## src/rtl/pipe_pkg.sv

```systemverilog
// -----------------------------------------------------------------------------
// pipe_pkg
// Shared definitions for the fetch/decode pipeline register:
//   - payload field widths (PC, instruction, PC+4) and the total payload width
//   - default payload driven when a stage is empty or flushed
//   - pipeline stage state encoding (EMPTY / ONE / FULL)
//   - helper mapping a stage state to its entry count
// -----------------------------------------------------------------------------
package pipe_pkg;

    localparam int PC_W      = 32;
    localparam int INSTR_W   = 32;
    localparam int PC4_W     = 32;
    localparam int PAYLOAD_W = PC_W + INSTR_W + PC4_W;

    localparam logic [PAYLOAD_W-1:0] FLUSH_DATA_DEFAULT = {PAYLOAD_W{1'b0}};

    // Encoding equals the number of held entries so occupancy is a direct copy.
    typedef enum logic [1:0] {
        ST_EMPTY = 2'd0,
        ST_ONE   = 2'd1,
        ST_FULL  = 2'd2
    } pipe_state_e;

    function automatic logic [1:0] state_occupancy(input pipe_state_e st);
        logic [1:0] occ;
        case (st)
            ST_EMPTY: occ = 2'd0;
            ST_ONE:   occ = 2'd1;
            ST_FULL:  occ = 2'd2;
            default:  occ = 2'd0;
        endcase
        return occ;
    endfunction

endpackage

```

## src/rtl/pipe_stage_reg_skid_buf.sv

```systemverilog
// -----------------------------------------------------------------------------
// skid_buf
// Two-entry payload storage for the pipeline stage: MAIN (presented downstream)
// and SKID (catches the payload accepted while downstream is blocked). The
// control (state, push, pop) comes from the owning stage; this block only
// moves payloads. Empty slots hold FLUSH_DATA so MAIN can drive out_data
// directly.
// Ports:
//   clk, reset_n      clock, asynchronous active-low reset
//   flush, stall      kill (wins) and freeze requests
//   push, pop         input / output transfer this cycle
//   state             current stage state
//   in_data           upstream payload
//   main_data         payload in MAIN (registered)
// -----------------------------------------------------------------------------
module skid_buf
    import pipe_pkg::*;
#(
    parameter int                DATA_W     = PAYLOAD_W,
    parameter logic [DATA_W-1:0] FLUSH_DATA = DATA_W'(FLUSH_DATA_DEFAULT)
) (
    input  logic              clk,
    input  logic              reset_n,
    input  logic              flush,
    input  logic              stall,
    input  logic              push,
    input  logic              pop,
    input  pipe_state_e       state,
    input  logic [DATA_W-1:0] in_data,
    output logic [DATA_W-1:0] main_data
);

    logic [DATA_W-1:0] main_data_r;
    logic [DATA_W-1:0] skid_data_r;
    logic [DATA_W-1:0] main_next_s;
    logic [DATA_W-1:0] skid_next_s;

    // Next MAIN/SKID contents from the current state and transfers.
    always_comb begin
        main_next_s = main_data_r;
        skid_next_s = skid_data_r;
        if (flush) begin
            main_next_s = FLUSH_DATA;
            skid_next_s = FLUSH_DATA;
        end else if (stall) begin
            main_next_s = main_data_r;
            skid_next_s = skid_data_r;
        end else begin
            case (state)
                ST_EMPTY: begin
                    if (push) begin
                        main_next_s = in_data;
                    end else begin
                        main_next_s = main_data_r;
                    end
                end
                ST_ONE: begin
                    if (push && pop) begin
                        main_next_s = in_data;
                    end else if (push) begin
                        skid_next_s = in_data;
                    end else if (pop) begin
                        main_next_s = FLUSH_DATA;
                    end else begin
                        main_next_s = main_data_r;
                    end
                end
                ST_FULL: begin
                    // in_ready is low when FULL, so only a pop can occur.
                    if (pop) begin
                        main_next_s = skid_data_r;
                        skid_next_s = FLUSH_DATA;
                    end else begin
                        main_next_s = main_data_r;
                    end
                end
                default: begin
                    main_next_s = FLUSH_DATA;
                    skid_next_s = FLUSH_DATA;
                end
            endcase
        end
    end

    // Payload registers; reset clears both slots to FLUSH_DATA.
    always_ff @(posedge clk or negedge reset_n) begin
        if (!reset_n) begin
            main_data_r <= FLUSH_DATA;
            skid_data_r <= FLUSH_DATA;
        end else begin
            main_data_r <= main_next_s;
            skid_data_r <= skid_next_s;
        end
    end

    assign main_data = main_data_r;

endmodule

```

## src/rtl/pipe_stage_reg.sv

```systemverilog
// -----------------------------------------------------------------------------
// pipe_stage_reg
// Valid/ready pipeline register with hazard stall and control-hazard flush.
// Build option: define PIPE_STAGE_SKID_EN for the two-entry skid buffer
// (in_ready independent of out_ready). Without it the stage holds one entry
// and in_ready depends combinationally on out_ready.
// Ports:
//   clk        clock, rising edge
//   reset_n    asynchronous active-low reset
//   in_valid / in_ready / in_data     upstream handshake and payload
//   out_valid / out_ready / out_data  downstream handshake and payload
//   stall      hold request: freezes state, hides out_valid and in_ready
//   flush      kill request: empties the stage, wins over stall
//   occupancy  number of held entries (0..2)
// -----------------------------------------------------------------------------
module pipe_stage_reg
    import pipe_pkg::*;
#(
    parameter int                DATA_W     = PAYLOAD_W,
    parameter logic [DATA_W-1:0] FLUSH_DATA = DATA_W'(FLUSH_DATA_DEFAULT)
) (
    input  logic              clk,
    input  logic              reset_n,
    input  logic              in_valid,
    output logic              in_ready,
    input  logic [DATA_W-1:0] in_data,
    output logic              out_valid,
    input  logic              out_ready,
    output logic [DATA_W-1:0] out_data,
    input  logic              stall,
    input  logic              flush,
    output logic [1:0]        occupancy
);

    pipe_state_e       state_r;
    pipe_state_e       state_next_s;
    logic              rdy_en_r;
    logic              out_valid_s;
    logic              in_ready_s;
    logic              push_s;
    logic              pop_s;
    logic [DATA_W-1:0] main_data_s;

    // rdy_en_r keeps in_ready low from reset until the first edge after release.
    always_ff @(posedge clk or negedge reset_n) begin
        if (!reset_n) begin
            rdy_en_r <= 1'b0;
        end else begin
            rdy_en_r <= 1'b1;
        end
    end

    assign out_valid_s = (state_r != ST_EMPTY) && !stall;

`ifdef PIPE_STAGE_SKID_EN
    assign in_ready_s = rdy_en_r && !stall && (state_r != ST_FULL);
`else
    assign in_ready_s = rdy_en_r && !stall && (!out_valid_s || out_ready);
`endif

    assign push_s = in_valid && in_ready_s;
    assign pop_s  = out_valid_s && out_ready;

    // Next-state logic; flush beats stall, stall freezes everything.
    always_comb begin
        state_next_s = state_r;
        if (flush) begin
            state_next_s = ST_EMPTY;
        end else if (stall) begin
            state_next_s = state_r;
        end else begin
            case (state_r)
                ST_EMPTY: begin
                    if (push_s) begin
                        state_next_s = ST_ONE;
                    end else begin
                        state_next_s = ST_EMPTY;
                    end
                end
                ST_ONE: begin
                    if (push_s && !pop_s) begin
`ifdef PIPE_STAGE_SKID_EN
                        state_next_s = ST_FULL;
`else
                        state_next_s = ST_ONE;
`endif
                    end else if (pop_s && !push_s) begin
                        state_next_s = ST_EMPTY;
                    end else begin
                        state_next_s = ST_ONE;
                    end
                end
`ifdef PIPE_STAGE_SKID_EN
                ST_FULL: begin
                    if (pop_s) begin
                        state_next_s = ST_ONE;
                    end else begin
                        state_next_s = ST_FULL;
                    end
                end
`endif
                default: begin
                    state_next_s = ST_EMPTY;
                end
            endcase
        end
    end

    // Stage state register.
    always_ff @(posedge clk or negedge reset_n) begin
        if (!reset_n) begin
            state_r <= ST_EMPTY;
        end else begin
            state_r <= state_next_s;
        end
    end

`ifdef PIPE_STAGE_SKID_EN
    skid_buf #(
        .DATA_W     (DATA_W),
        .FLUSH_DATA (FLUSH_DATA)
    ) u_skid_buf (
        .clk       (clk),
        .reset_n   (reset_n),
        .flush     (flush),
        .stall     (stall),
        .push      (push_s),
        .pop       (pop_s),
        .state     (state_r),
        .in_data   (in_data),
        .main_data (main_data_s)
    );
`else
    logic [DATA_W-1:0] main_data_r;
    logic [DATA_W-1:0] main_next_s;

    // Single-entry payload update; a push with pop replaces MAIN in place.
    always_comb begin
        main_next_s = main_data_r;
        if (flush) begin
            main_next_s = FLUSH_DATA;
        end else if (stall) begin
            main_next_s = main_data_r;
        end else if (push_s) begin
            main_next_s = in_data;
        end else if (pop_s) begin
            main_next_s = FLUSH_DATA;
        end else begin
            main_next_s = main_data_r;
        end
    end

    // Single-entry payload register.
    always_ff @(posedge clk or negedge reset_n) begin
        if (!reset_n) begin
            main_data_r <= FLUSH_DATA;
        end else begin
            main_data_r <= main_next_s;
        end
    end

    assign main_data_s = main_data_r;
`endif

    assign in_ready  = in_ready_s;
    assign out_valid = out_valid_s;
    assign out_data  = main_data_s;
    assign occupancy = state_occupancy(state_r);

endmodule

```

## config.mk

```make
export PLATFORM = asap7
export DESIGN_NAME = pipe_stage_reg
export DESIGN_NICKNAME = d
export VERILOG_FILES = /design/src/rtl/pipe_pkg.sv /design/src/rtl/pipe_stage_reg_skid_buf.sv /design/src/rtl/pipe_stage_reg.sv
export SDC_FILE = /design/constraint.sdc
export NUM_CORES = 1
export LEC_CHECK = 0
export CAP_MARGIN = 20
export CORE_ASPECT_RATIO = 1.25
export CORE_MARGIN = 1.2
export CORE_UTILIZATION = 45
export CORNER = BC
export CTS_CLUSTER_SIZE = 8
export DETAILED_ROUTE_END_ITERATION = 12
export DONT_BUFFER_PORTS = 1
export REMOVE_ABC_BUFFERS = 1
export SETUP_SLACK_MARGIN = 20.0
export SYNTH_ARGS = -nofsm -noshare
export SYNTH_HDL_FRONTEND = slang
export SYNTH_HIERARCHICAL = 1
export SYNTH_MINIMUM_KEEP_SIZE = 0
export SYNTH_SLANG_ARGS = --single-unit
```

## constraint.sdc

```tcl
# times in ps, capacitances in fF
create_clock -name clk -period 507 [get_ports clk]
set_input_delay 76.05 -clock clk [delete_from_list [all_inputs] [get_ports clk]]
set_output_delay 76.05 -clock clk [all_outputs]
set_load 3 [all_outputs]
```

## asap7_excerpts/config.mk

```make
# Some lines of asap7/config.mk
# The design's config.mk overrides what is set with ?=.
export DONT_USE_CELLS          = *x1p*_ASAP7* *xp*_ASAP7*
export DONT_USE_CELLS          += SDF* ICG*
export MIN_ROUTING_LAYER       ?= M2
export MIN_CLK_ROUTING_LAYER   ?= M4
export MAX_ROUTING_LAYER       ?= M7
```

## asap7_excerpts/tech.lef

```lef
# Some lines of asap7/lef/asap7_tech_1x_201209.lef
LAYER M2
  TYPE ROUTING ;
  DIRECTION HORIZONTAL ;
  WIDTH 0.018 ;
  PITCH 0.045 0.036 ;
END M2
LAYER M3
  TYPE ROUTING ;
  DIRECTION VERTICAL ;
  PITCH 0.036 ;
  WIDTH 0.018 ;
END M3
LAYER M4
  TYPE ROUTING ;
  DIRECTION HORIZONTAL ;
  PITCH 0.048 ;
  WIDTH 0.024 ;
END M4
LAYER M5
  TYPE ROUTING ;
  DIRECTION VERTICAL ;
  PITCH 0.048 ;
  WIDTH 0.024 ;
END M5
LAYER M6
  TYPE ROUTING ;
  DIRECTION HORIZONTAL ;
  PITCH 0.064 ;
  WIDTH 0.032 ;
END M6
LAYER M7
  TYPE ROUTING ;
  DIRECTION VERTICAL ;
  PITCH 0.064 ;
  WIDTH 0.032 ;
  TYPE ROUTING ;
  DIRECTION VERTICAL ;
END M7
# Some lines of asap7/lef/asap7sc7p5t_28_R_1x_220121a.lef
SITE asap7sc7p5t
  CLASS CORE ;
  SIZE 0.054 BY 0.270 ;
END asap7sc7p5t
```

## asap7_excerpts/setRC.tcl

```tcl
# Some lines of asap7/setRC.tcl
# kohm/um and fF/um, for estimates until the routed wires are extracted.
set_layer_rc -layer M2 -resistance 4.62311E-02 -capacitance 1.84542E-01
set_layer_rc -layer M3 -resistance 3.63251E-02 -capacitance 1.53955E-01
set_layer_rc -layer M4 -resistance 2.03083E-02 -capacitance 1.89434E-01
set_layer_rc -layer M5 -resistance 1.93005E-02 -capacitance 1.71593E-01
set_layer_rc -layer M6 -resistance 1.18619E-02 -capacitance 1.76146E-01
set_layer_rc -layer M7 -resistance 1.25311E-02 -capacitance 1.47030E-01
set_wire_rc -signal -resistance 3.23151E-02 -capacitance 1.73323E-01
set_wire_rc -clock -resistance 5.13971E-02 -capacitance 1.44549E-01
```

## asap7_excerpts/cells.lib

```liberty
/* An excerpt, not the whole library; the values are those that the flow read. It holds, for a
   selection of cell families, the type with the most total area after synthesis (run 1). It also
   covers part of the worst setup path after layout (run 1). Delay tables are given for some arcs of
   that path, cut to the rows and columns near its slews and loads. Of an arc's conditions, only
   those that set its delay on the path are kept. All files have the units and conditions of the
   first. Everything else is left out. */
/* asap7/lib/NLDM/asap7sc7p5t_AO_RVT_FF_nldm_211120.lib.gz */
library (asap7sc7p5t_AO_RVT_FF_nldm_211120) {
  delay_model : table_lookup;
  capacitive_load_unit (1,ff);
  leakage_power_unit : "1pW";
  time_unit : "1ps";
  voltage_unit : "1V";
  nom_temperature : 0;
  nom_voltage : 0.77;
  operating_conditions (PVT_0P77V_0C) {
    process : 1;
    temperature : 0;
    voltage : 0.77;
  }
  lu_table_template (delay_template_7x7_x1) {
    variable_1 : input_net_transition;
    variable_2 : total_output_net_capacitance;
  }
  cell (AO32x1_ASAP7_75t_R) {
    area : 0.11664;
    leakage_power () {
      value : 81.0493;
    }
    pin (Y) {
      direction : output;
      function : "(A1 * A2 * A3) + (B1 * B2)";
      timing () {
        related_pin : "B1";
        timing_sense : positive_unate;
        timing_type : combinational;
        when : "(A1 * A2 * !A3 * B2)";
        cell_rise (delay_template_7x7_x1) {
          index_1 ("160, 320");
          index_2 ("0.72, 1.44");
          values ( \
            "37.4331, 40.6787", \
            "45.7148, 49.4236" \
          );
        }
      }
    }
    pin (A1) {
      direction : input;
      capacitance : 0.555933;
    }
    pin (A2) {
      direction : input;
      capacitance : 0.469737;
    }
    pin (A3) {
      direction : input;
      capacitance : 0.517448;
    }
    pin (B1) {
      direction : input;
      capacitance : 0.485909;
    }
    pin (B2) {
      direction : input;
      capacitance : 0.443089;
    }
  }
}
/* asap7/lib/NLDM/asap7sc7p5t_INVBUF_RVT_FF_nldm_220122.lib.gz */
library (asap7sc7p5t_INVBUF_RVT_FF_nldm_211120) {
  lu_table_template (delay_template_7x7_x1) {
    variable_1 : input_net_transition;
    variable_2 : total_output_net_capacitance;
  }
  cell (INVx1_ASAP7_75t_R) {
    area : 0.04374;
    leakage_power () {
      value : 32.6162;
    }
    pin (Y) {
      direction : output;
      function : "!A";
      timing () {
        related_pin : "A";
        timing_sense : negative_unate;
        timing_type : combinational;
        cell_rise (delay_template_7x7_x1) {
          index_1 ("160, 320");
          index_2 ("0.72, 1.44");
          values ( \
            "21.3729, 28.3053", \
            "30.1036, 39.2435" \
          );
        }
      }
    }
    pin (A) {
      direction : input;
      capacitance : 0.683716;
    }
  }
}
/* asap7/lib/NLDM/asap7sc7p5t_SIMPLE_RVT_FF_nldm_211120.lib.gz */
library (asap7sc7p5t_SIMPLE_RVT_FF_nldm_250407) {
  lu_table_template (delay_template_7x7) {
    variable_1 : input_net_transition;
    variable_2 : total_output_net_capacitance;
  }
  cell (AND4x2_ASAP7_75t_R) {
    area : 0.11664;
    pin (Y) {
      direction : output;
      function : "(A * B * C * D)";
      timing () {
        related_pin : "B";
        timing_sense : positive_unate;
        timing_type : combinational;
        cell_rise (delay_template_7x7) {
          index_1 ("10, 20, 40");
          index_2 ("46.08, 92.16");
          values ( \
            "90.3998, 151.292", \
            "92.4086, 153.307", \
            "96.3557, 157.226" \
          );
        }
      }
    }
    pin (A) {
      direction : input;
      capacitance : 0.656848;
    }
    pin (B) {
      direction : input;
      capacitance : 0.613642;
    }
    pin (C) {
      direction : input;
      capacitance : 0.611367;
    }
    pin (D) {
      direction : input;
      capacitance : 0.629098;
    }
  }
  cell (NOR2x1_ASAP7_75t_R) {
    area : 0.08748;
    cell_leakage_power : 45.8729;
    leakage_power () {
      value : 45.8729;
    }
    pin (Y) {
      direction : output;
      function : "(!A * !B)";
    }
    pin (A) {
      direction : input;
      capacitance : 1.08944;
    }
    pin (B) {
      direction : input;
      capacitance : 1.10419;
    }
  }
}
/* asap7/lib/NLDM/asap7sc7p5t_SEQ_RVT_FF_nldm_220123.lib */
library (asap7sc7p5t_SEQ_RVT_FF_nldm_220123) {
  cell (DFFASRHQNx1_ASAP7_75t_R) {
    area : 0.37908;
    leakage_power () {
      value : 190.671;
    }
    pin (QN) {
      direction : output;
      function : "IQN";
    }
    pin (CLK) {
      direction : input;
      capacitance : 0.503152;
    }
    pin (D) {
      direction : input;
      capacitance : 0.623429;
    }
    pin (RESETN) {
      direction : input;
      capacitance : 0.802909;
    }
    pin (SETN) {
      direction : input;
      capacitance : 1.16446;
    }
    ff (IQN,IQNN) {
      clear : "!SETN";
      clocked_on : "CLK";
      next_state : "!D";
      preset : "!RESETN";
    }
  }
}
```

Word level (Yosys, flattened, before mapping)
Index checks and enable logic that the tools add are counted.
Widths: inputs -> output; s select.
- flip-flop bits (word level): 99
- bits of input ports: 102
- equality and inequality tests: 3
- mux-type cells: 11
- reductions and logical operators: 16
- operators with widths (operator ; count):
    $mux 96 ; 4
    $pmux 2 s2 ; 2
    $logic_and 1x1->1 ; 7
    $logic_not 1->1 ; 4
    $mux 2 ; 2
    $mux 1 ; 3
    $reduce_bool 3->1 ; 1
    $eq 2x1->1 const B ; 1
    $eq 2x2->1 const B ; 1
    $logic_not 2->1 ; 1
    $ne 2x1->1 const B ; 1
    $reduce_and 2->1 ; 1
    $reduce_bool 2->1 ; 1
    $logic_or 1x1->1 ; 1

Longest topological paths before layout
Gate-level depths: netlist (run 1).
- depth in word-level cells: 13
- gate-level depth with buffers: 6

Worst setup path before layout (run 1)
Ideal clock, no wire load.
- path type: in2reg
- start: input flush
- end: register main_data_r[31], in the netlist out_data[31]
- arrival: 178.8 ps
- data required time: 492.1 ps
- path slack: 313.3 ps
- stages: 6
- path buffers: 3
- path through: BUFx3 INVx1 AND4x2 BUFx6f BUFx6f AO32x1
- longest elaborated chain between the ends: 2
- ends and longest elaborated chain (what ; RTL line ; RTL):
    start: declaration ; pipe_stage_reg.sv:31 ; input logic flush,
    $ne 2x1->1 (no line) / $reduce_bool 3->1 (equally long branches) ; -- ;
    $reduce_and 2->1 (no line) ; -- ;
    end signal: assignment ; pipe_stage_reg.sv:158 ; main_data_r <= main_next_s;
    end: declaration ; pipe_stage_reg.sv:134 ; logic [DATA_W-1:0] main_data_r;
Several ways; a longest one is shown, not always the timed one.
A chain may end at the register's enable or synchronous reset.

Worst setup path after layout (run 1)
- start: input flush
- end: register main_data_r[87], in the netlist out_data[87]
The elaborated chain is that of the path after synthesis.

Use of the excerpt's cells after synthesis (run 1)
- cells by type (library cell ; count ; area (um^2)):
    DFFASRHQNx1 ; 98 ; 37.150
    AO32x1 ; 96 ; 11.197
    NOR2x1 ; 99 ; 8.661
    INVx1 ; 98 ; 4.287
    AND4x2 ; 1 ; 0.117
    other types (12) ; 50 ; 4.374
    total ; 442 ; 65.785

Cell delays on the worst setup path of the routed design (run 1)
With extracted wires. A load is pins plus wire; the timer also models wire resistance, so a delay can differ from the table's value at that load.
- path type: in2reg
- input arrival: 76.0 ps
- arc by arc (library cell ; arc ; edge in and out ; wire delay to the input (ps) ; input transition (ps) ; fanout ; load (fF) ; cell delay (ps) ; arrival at the output (ps)):
    INVx1 ; A -> Y ; fall -> rise ; 59.7 ; 189.2 ; 1 ; 0.70 ; 22.8 ; 158.5
    AND4x2 ; B -> Y ; rise -> rise ; 0.1 ; 29.1 ; 97 ; 65.62 ; 91.0 ; 249.6
    AO32x1 ; B1 -> Y ; rise -> rise ; 71.0 ; 304.9 ; 1 ; 0.92 ; 45.9 ; 366.5
- arrival: 366.6 ps
- data required time: 540.1 ps
- path slack: 173.4 ps

==> key figures, run 1 <==
Outcome
  – Status: complete, no violations

Timing
  – Relative slew slack: 4.25%
  – Setup TNS: 0 ps
  – Worst-Margin Slew: 306 ps
  – Final min period: 334 ps
  – Max Clock Freq: 3.00 GHz
  – RSZ-0062 raised after global routing: false
  – Worst Skew: 2.13 ps
  – Final-report hold violation count: 0
  – Endpoints failing setup: 0
  – Slew Limit Fails: 0
  – Period utilization: 65.8%

Layout
  – Layout cell share with drive strength beyond 1: 4.28%
  – Most frequent cells in the layout: 99 x NOR2x1, 99 x TIEHIx1, 98 x INVx1, 98 x DFFASRHQNx1, 96 x AO32x1
  – P&R area growth vs syn: 7.89%
  – Antenna Cells: 0
  – Layout Nets: 612

Synth
  – Post-synth top area cell: DFFASRHQNx1
  – Synthesized flop and latch total: 98
  – Synth unique cells: 17
  – Syn Inst Count: 442
  – Synth area leaders: DFFASRHQNx1 56%, AO32x1 17%, NOR2x1 13%
  – Post-synth top area share: 56.5%
  – Cell Area, Synth: 65.8 um2
  – Seq/Total Area, Yosys: 56.5%
  – Synth warnings: 32
  – Avg Inst Size Synth: 0.149 um2

CTS
  – CTS tree: done
  – Root Buffer: BUFx4
  – CTS buffer count: 9
  – # Post-CTS Setup Buffers: 0
  – CTS sink cnt: 98
  – Clock tree buffer depth: 2
  – # hold bufs at CTS: 0
  – H-tree depth: 3
  – Worst-skew pair later-pin latency: 47 ps
  – Post-cts resize count: 0
  – Reg clk slew, reported paths: 24 ps

Floorplan
  – Rows: 49
  – Die X: 13.2 um
  – Boundary Pins: 202
  – CORE AREA: 142 um2
  – Die H: 15.9 um
  – Starting Density: 46.3%
  – Die area: 210 um2

Global route
  – Global-route wire length before repair: 2330 um
  – GRT overflow: 0
  – Tot GR Track Use: 8.61%
  – Largest net degree at the start of global routing: 99
  – Vias in the first global route: 4312

Pwr
  – LEAKAGE: 24.4 nW
  – P per Cell Area: 5440 nW/um2
  – Overall power: 0.386 mW
  – Peak VDD IR: 2.14 mV

Routing
  – Routed vias: 4613
  – Wire length per cell: 2.53 um
  – Antenna Nets Post-Route: 0
  – Iter 0 DRT Violations: 124
  – M4 WL: 186 um
  – 1st-pass router iterations: 6
  – Final WL: 1550 um
  – Routed wl M3: 684 um
  – M2 Wirelength: 499 um
  – DR vias/cell: 7.54
  – DRC viols: 0

Worst setup path
  – Maximum fanout along the worst path: 98
  – CP Capture Type: register
  – Critical R2R Capture: out_data[87]
  – Slowest stage delay, CP: 91 ps
  – Crit start category: input pin
  – Worst reg-to-reg setup slack: 207 ps
  – Critical path arrival: 367 ps
  – Slowest cell on crit path: AND4x2
  – Reg2reg path depth: 3
  – Crit Path Category: in2reg
  – RR Startpoint: state_r[0]
  – Critical path cell sequence: INVx1, AND4x2, AO32x1
  – Worst endpoint required time: 540 ps

Placed design
  – Gpl congestion: 0.552
  – IO buf count: 0
  – Final HPWL DP: 986 um

Flow run
  – Max-cap violations: 0

Hold path
  – Hold Path Class: in2async
[through the flow]
step                      utilization [%]  cell area, um2  worst slack, ps  hold WS, ps  std cells
after global routing                 49.9            71.0              206         3.57        612
after CTS                            49.7            70.7              249         6.03        611
final                                49.9            71.0              173         6.33        612
after floorplan                         -            66.4              276         52.7        498
after detailed placement             48.7            69.2              220         55.4        596
after global placement               48.7            69.2              224         54.5        596
[cell usage after synthesis]
cell	n
BUFx4f	4
OR2x2	1
BUFx3	6
TIELOx1	1
INVx3	1
TIEHIx1	1
AO21x1	1
NOR2x1	99
DFFASRHQNx1	98
INVx1	98
NAND2x2	1
BUFx6f	5
AO32x1	96
BUFx2	27
OR4x2	1
AND2x2	1
AND4x2	1
[flip-flops by register name, indices dropped and copies added, names as in the netlist]
| register | flops |
|---|---|
| state_r | 1 |
| rdy_en_r | 1 |
| out_data | 96 |
[power by group]
| part | internal, mW | total (mW) | switching, mW |
|---|---|---|---|
| Sequential | 0.183 | 0.192 | 0.00813 |
| Combinational | 0.0133 | 0.0450 | 0.0316 |
| Clock | 0.0528 | 0.150 | 0.0970 |
[worst max-delay path by stage]
stage	start	to	slack (ps)	cells past startpoint
6_report	flush	out_data[87]	173	3
4_1_cts	state_r[0]	out_data[26]	249	3
3_5_place_dp	flush	out_data[15]	220	3
5_1_grt	flush	out_data[87]	206	3
2_1_floorplan	out_ready	out_data[0]	276	3
3_3_place_gp	flush	out_data[26]	224	3
[critical path, delay by kind of cell]
family                 cells  cell delay, ps
AO/OA/AOI/OAI              1              46
buffers and inverters      1              23
AND/OR/NAND/NOR            1              91
[kinds of logic after synthesis]
family	Yosys count	share of synthesized area [%]
buffers and inverters	141	12.2
and+or+nand+nor	104	14.0
DFF	98	56.5
AOI/OAI and AO/OA	97	17.2
other	2	0.133
[routing by layer]
| layer | track usage, % | up-vias | part of all wire, % |
|---|---|---|---|
| M6 | 0 | 0 | 0 |
| M4 | 4.15 | 148 | 12 |
| M1 | - | 1514 | - |
| M2 | 17.7 | 2526 | 32 |
| M7 | 0 | - | 0 |
| M5 | 5.75 | 4 | 12 |
| M3 | 15.3 | 421 | 44 |
[final cells by class]
type / instances / area, um2
sequential: 98 / 37.1
clock buffer: 11 / 1.06
fill: 761 / 71.2
timing repair buffer: 1 / 0.321
multi-input combinational: 201 / 20.5
tap: 98 / 2.86
inverter: 99 / 4.36
clock inverter: 4 / 0.350
tie: 100 / 4.37
(Power assumes the default switching activity.)
==> run 2: changes to the inputs <==
Clock period 507 ps to 340 ps, I/O delays scaled along.
==> run 2 against run 1 <==
Critical path depth rose by 1. Clock power is 74% higher. Die area is the same. Largest power group unchanged. Largest cell class unchanged. The run now ends with max-slew violations unresolved.
==> key figures, run 2 (synthesis results as in run 1) <==
CTS
  – # Post-CTS Setup Buffers: 0
  – CTS buffer count: 9
  – Clock tree buffer depth: 2
  – Root Buffer: BUFx4
  – CTS tree: done
  – Reg clk slew, reported paths: 23 ps
  – Worst-skew pair later-pin latency: 48 ps
  – H-tree depth: 3
  – CTS sink cnt: 98

Floorplan
  – Rows: 49
  – Boundary Pins: 202
  – Die H: 15.9 um
  – Die area: 210 um2
  – Die X: 13.2 um
  – Starting Density: 46.3%
  – CORE AREA: 142 um2

Timing
  – Max Clock Freq: 3.19 GHz
  – Worst-Margin Slew: 472 ps
  – RSZ-0062 raised after global routing: false
  – Final min period: 313 ps
  – Final-report hold violation count: 0
  – Slew Limit Fails: 57
  – Endpoints failing setup: 0
  – Relative slew slack: -47.5%
  – Setup TNS: 0 ps
  – Worst Skew: 2.90 ps
  – Period utilization: 92.2%

Layout
  – Fillers: 739
  – P&R area growth vs syn: 19.8%
  – Antenna Cells: 0
  – Most frequent cells in the layout: 99 x NOR2x1, 99 x BUFx2, 99 x TIEHIx1
  – Utilization after layout: 55.4%
  – Largest register FFs: 96
  – Layout cell share with drive strength beyond 1: 20.1%
  – Layout Nets: 713
  – Final Instance Count excl. Fillers: 714

Pwr
  – LEAKAGE: 29.3 nW
  – P per Cell Area: 8210 nW/um2
  – Peak VDD IR: 2.94 mV

Worst setup path
  – CP Capture Type: register
  – Maximum fanout along the worst path: 98
  – Slowest stage delay, CP: 66 ps
  – Worst endpoint required time: 374 ps
  – Crit Path Category: in2reg
  – Critical path cell sequence: INVx1, AND4x2, BUFx6f, AO32x1
  – Crit start category: input pin
  – Slowest cell on crit path: AND4x2
  – Critical path arrival: 347 ps

Routing
  – M2 Wirelength: 520 um
  – Routed vias: 5076
  – 1st-pass router iterations: 4
  – DR vias/cell: 7.11
  – M4 WL: 183 um
  – Final WL: 1580 um
  – DRC viols: 0
  – Antenna Nets Post-Route: 0
  – Routed wl M3: 757 um
  – Iter 0 DRT Violations: 211
  – Wire length per cell: 2.21 um

Placed design
  – Final HPWL DP: 1030 um
  – Gpl congestion: 0.546
  – IO buf count: 0
  – Inst Count DP: 600

Global route
  – Tot GR Track Use: 8.90%
  – Global-route wire length before repair: 2440 um
  – Vias in the first global route: 4728
  – Largest net degree at the start of global routing: 99
  – GRT overflow: 0

Outcome
  – Failing checks: max-slew violations
  – Status: complete, but fails checks

Flow run
  – Max-cap violations: 0

Hold path
  – Hold Path Class: in2reg
==> run 2: cell count changes in the layout (fill, tap and decap cells not counted), sizes merged <==
cell	change
BUF	+103
INV	-1
==> run 2: critical path, delay by kind of cell <==
| kind | cells | cell delay, ps |
|---|---|---|
| buf+inv | 2 | 62 |
| simple gates | 1 | 66 |
| compound gates | 1 | 33 |
==> run 2: cell type report <==
type | count | area (um2) | area share, %
Sequential cell | 98 | 37.1 | 47.2
Multi-Input combinational cell | 201 | 20.5 | 26.0
Timing Repair Buffer | 102 | 7.77 | 9.86
Tie cell | 100 | 4.37 | 5.55
Inverter | 99 | 4.36 | 5.53
Tap cell | 98 | 2.86 | 3.63
Clock buffer | 13 | 1.53 | 1.94
Clock inverter | 3 | 0.248 | 0.315
==> run 2: per-layer routing <==
metal  part of all wire, %  GRT usage [%]  vias up
M6                       0              0        0
M5                     7.4           3.72        0
M7                       0              0        -
M3                      48           17.3      488
M4                      12           3.15      128
M2                      33           19.7     2743
M1                       -              -     1717
==> run 2: timing repair <==
action,4_1_cts,5_1_grt
hold endpoints to repair,194,2
hold buffers,97,1
setup endpoints to repair,0,0
==> run 2: report_power, final <==
part           internal, mW  switching (mW)
clock network         0.116           0.145
logic                0.0391          0.0614
registers             0.274          0.0122
total                 0.428           0.219
==> run 2: through the flow <==
stage                     cell area [um2]  worst slack (ps)  hold slack [ps]  power, mW
after floorplan                      66.4               124             34.1      0.351
after global placement               69.8              99.0             40.0      0.359
after detailed placement             69.8              99.8             38.9      0.360
after CTS                            78.7               106             9.67      0.650
after global routing                 78.8              85.4             6.95      0.668
final                                78.8              26.6             10.2      0.647
==> run 2: final timing paths <==
path	to	cells after the start	slack, ps	from
setup / recovery	out_data[75]	4	27	flush
hold / removal	out_data[73]	2	10	in_data[73]
setup reg to reg	out_data[19]	4	84	state_r[0]
hold reg to reg	out_data[69]	2	56	out_data[69]
max in group asynchronous	out_data[78]	2	265	reset_n
min in group asynchronous	out_data[10]	2	17	reset_n
==> run 3: changes to the inputs <==
Settings changed: CORE_ASPECT_RATIO 1.25 to unset.
==> run 3 against run 2 <==
The flow now finishes without violations. Clock-buffer cell count is the same. Fmax rose by 31%. Wire length down 2.7%. Via count decreased by 1.1%. Hold slack got worse by 7.0 ps. Final cell count fell by 1.5%. Largest power group unchanged.
==> key figures, run 3 (synthesis results as in run 1) <==
Pwr
  – Int Power: 0.445 mW
  – Clock share of power: 41.8%
  – LEAKAGE: 29.4 nW
  – Peak VDD IR: 2.96 mV
  – P per Cell Area: 8410 nW/um2
  – Part of the power in combinational logic: 15.0%
  – Switching power: 0.216 mW
  – Overall power: 0.661 mW
  – Reg power frac: 43.3%
  – Sw Ratio: 32.6%

Worst setup path
  – CP Capture Type: register
  – Maximum fanout along the worst path: 50
  – Crit start category: register
  – Setup crit end: out_data[28]
  – CP Launch Point: state_r[0]
  – Critical R2R Capture: out_data[28]
  – Worst reg-to-reg setup slack: 101 ps
  – RR Startpoint: state_r[0]
  – Crit Path Category: reg2reg
  – Reg2reg path depth: 4
  – Worst endpoint required time: 384 ps
  – Critical path arrival: 283 ps

Timing
  – Final-report hold violation count: 0
  – RSZ-0062 raised after global routing: false
  – Max Clock Freq: 4.19 GHz
  – Worst Skew: 2.83 ps
  – Endpoints failing setup: 0
  – Worst-Margin Slew: 192 ps
  – Setup TNS: 0 ps
  – Relative slew slack: 39.9%
  – Slew Limit Fails: 0
  – Period utilization: 70.2%
  – Final min period: 239 ps

CTS
  – H-tree depth: 3
  – Root Buffer: BUFx4
  – Reg clk slew, reported paths: 20 ps
  – # hold bufs at CTS: 97
  – Clock tree buffer depth: 2
  – Worst-skew pair later-pin latency: 48 ps
  – CTS sink cnt: 98
  – # Post-CTS Setup Buffers: 0
  – CTS tree: done
  – CTS buffer count: 9

Routing
  – M2 Wirelength: 540 um
  – Final WL: 1540 um
  – Antenna Nets Post-Route: 0
  – 1st-pass router iterations: 4
  – Wire length per cell: 2.18 um
  – Routed vias: 5018
  – DRC viols: 0
  – Iter 0 DRT Violations: 223
  – M4 WL: 225 um
  – Routed wl M3: 664 um
  – DR vias/cell: 7.14

Floorplan
  – CORE AREA: 143 um2
  – Die H: 14.5 um
  – Die area: 210 um2
  – Boundary Pins: 202
  – Die X: 14.5 um
  – Starting Density: 46.0%
  – Rows: 44

Layout
  – Layout Nets: 712
  – Antenna Cells: 0
  – Multi-input gate area: 20.5 um2
  – Layout cell share with drive strength beyond 1: 20.0%
  – Post-Layout Inst Area: 78.6 um2
  – Most frequent cells in the layout: 99 x NOR2x1, 99 x TIEHIx1, 98 x INVx1, 98 x DFFASRHQNx1
  – P&R area growth vs syn: 19.5%
  – Sequential Area: 37.1 um2
  – Fillers: 745
  – Largest register FFs: 96

Flow run
  – Max-cap violations: 0

Placed design
  – Placed cell area: 69.5 um2
  – Final HPWL DP: 967 um
  – Gpl congestion: 0.559
  – IO buf count: 0

Global route
  – Global-route wire length before repair: 2390 um
  – Tot GR Track Use: 8.76%
  – Vias in the first global route: 4725
  – Largest net degree at the start of global routing: 99
  – GRT overflow: 0

Outcome
  – Status: complete, no violations

Hold path
  – Hold Path Class: in2async
-- run 3: cell count changes in the layout (fill, tap and decap cells not counted) --
cell   before  now
INVx3       2    4
INVx4       2    0
BUFx2      99   96
BUFx8       1    3
-- run 3: final cells by class --
type	count	share of cell area [%]
sequential	98	47.3
multi-input combinational	201	26.1
timing repair buffer	101	9.79
tie	100	5.56
inverter	99	5.55
tap	88	3.26
clock buffer	13	2.21
clock inverter	3	0.278
-- run 3: worst min path at each step --
stage	to	from	cells past startpoint	slack [ps]
floorplan	out_data[0]	reset_n	0	34
global placement	out_data[45]	reset_n	0	42
detailed placement	out_data[45]	reset_n	0	41
CTS	out_data[62]	in_data[62]	2	9
global route	out_data[36]	reset_n	1	4
finish	out_data[36]	reset_n	1	3
-- run 3: critical path, stage by stage, from the launching register on --
cell	delay, ps
DFFASRHQNx1	58
INVx3	12
OR4x2	67
BUFx6f	39
AO32x1	31
-- run 3: stage by stage --
| stage | worst slack [ps] | hold slack, ps | util [%] | std cells |
|---|---|---|---|---|
| 2_1_floorplan | 124 | 34.1 | - | 498 |
| 3_3_place_gp | 121 | 41.7 | 48.6 | 590 |
| 3_5_place_dp | 116 | 41.3 | 48.6 | 590 |
| 4_1_cts | 113 | 9.31 | 54.9 | 703 |
| 5_1_grt | 96.5 | 4.20 | 54.9 | 703 |
| 6_report | 101 | 3.16 | 54.9 | 703 |
-- run 3: power groups by stage --
| stage | Combinational [mW] | Clock, mW | Sequential (mW) |
|---|---|---|---|
| final | 0.0988 | 0.276 | 0.286 |
| after global routing | 0.104 | 0.293 | 0.287 |
| after CTS | 0.0987 | 0.282 | 0.286 |
| after detailed placement | 0.0653 | 0 | 0.294 |
| after global placement | 0.0648 | 0 | 0.294 |
| after floorplan | 0.0585 | 0 | 0.293 |
-- run 3: routing by layer --
metal,vias up,share of wire (%),track usage [%]
M4,110,15,3.55
M1,1715,-,-
M3,522,43,15.1
M7,-,0,0
M5,0,6.8,4.28
M6,0,0,0
M2,2671,35,20.8
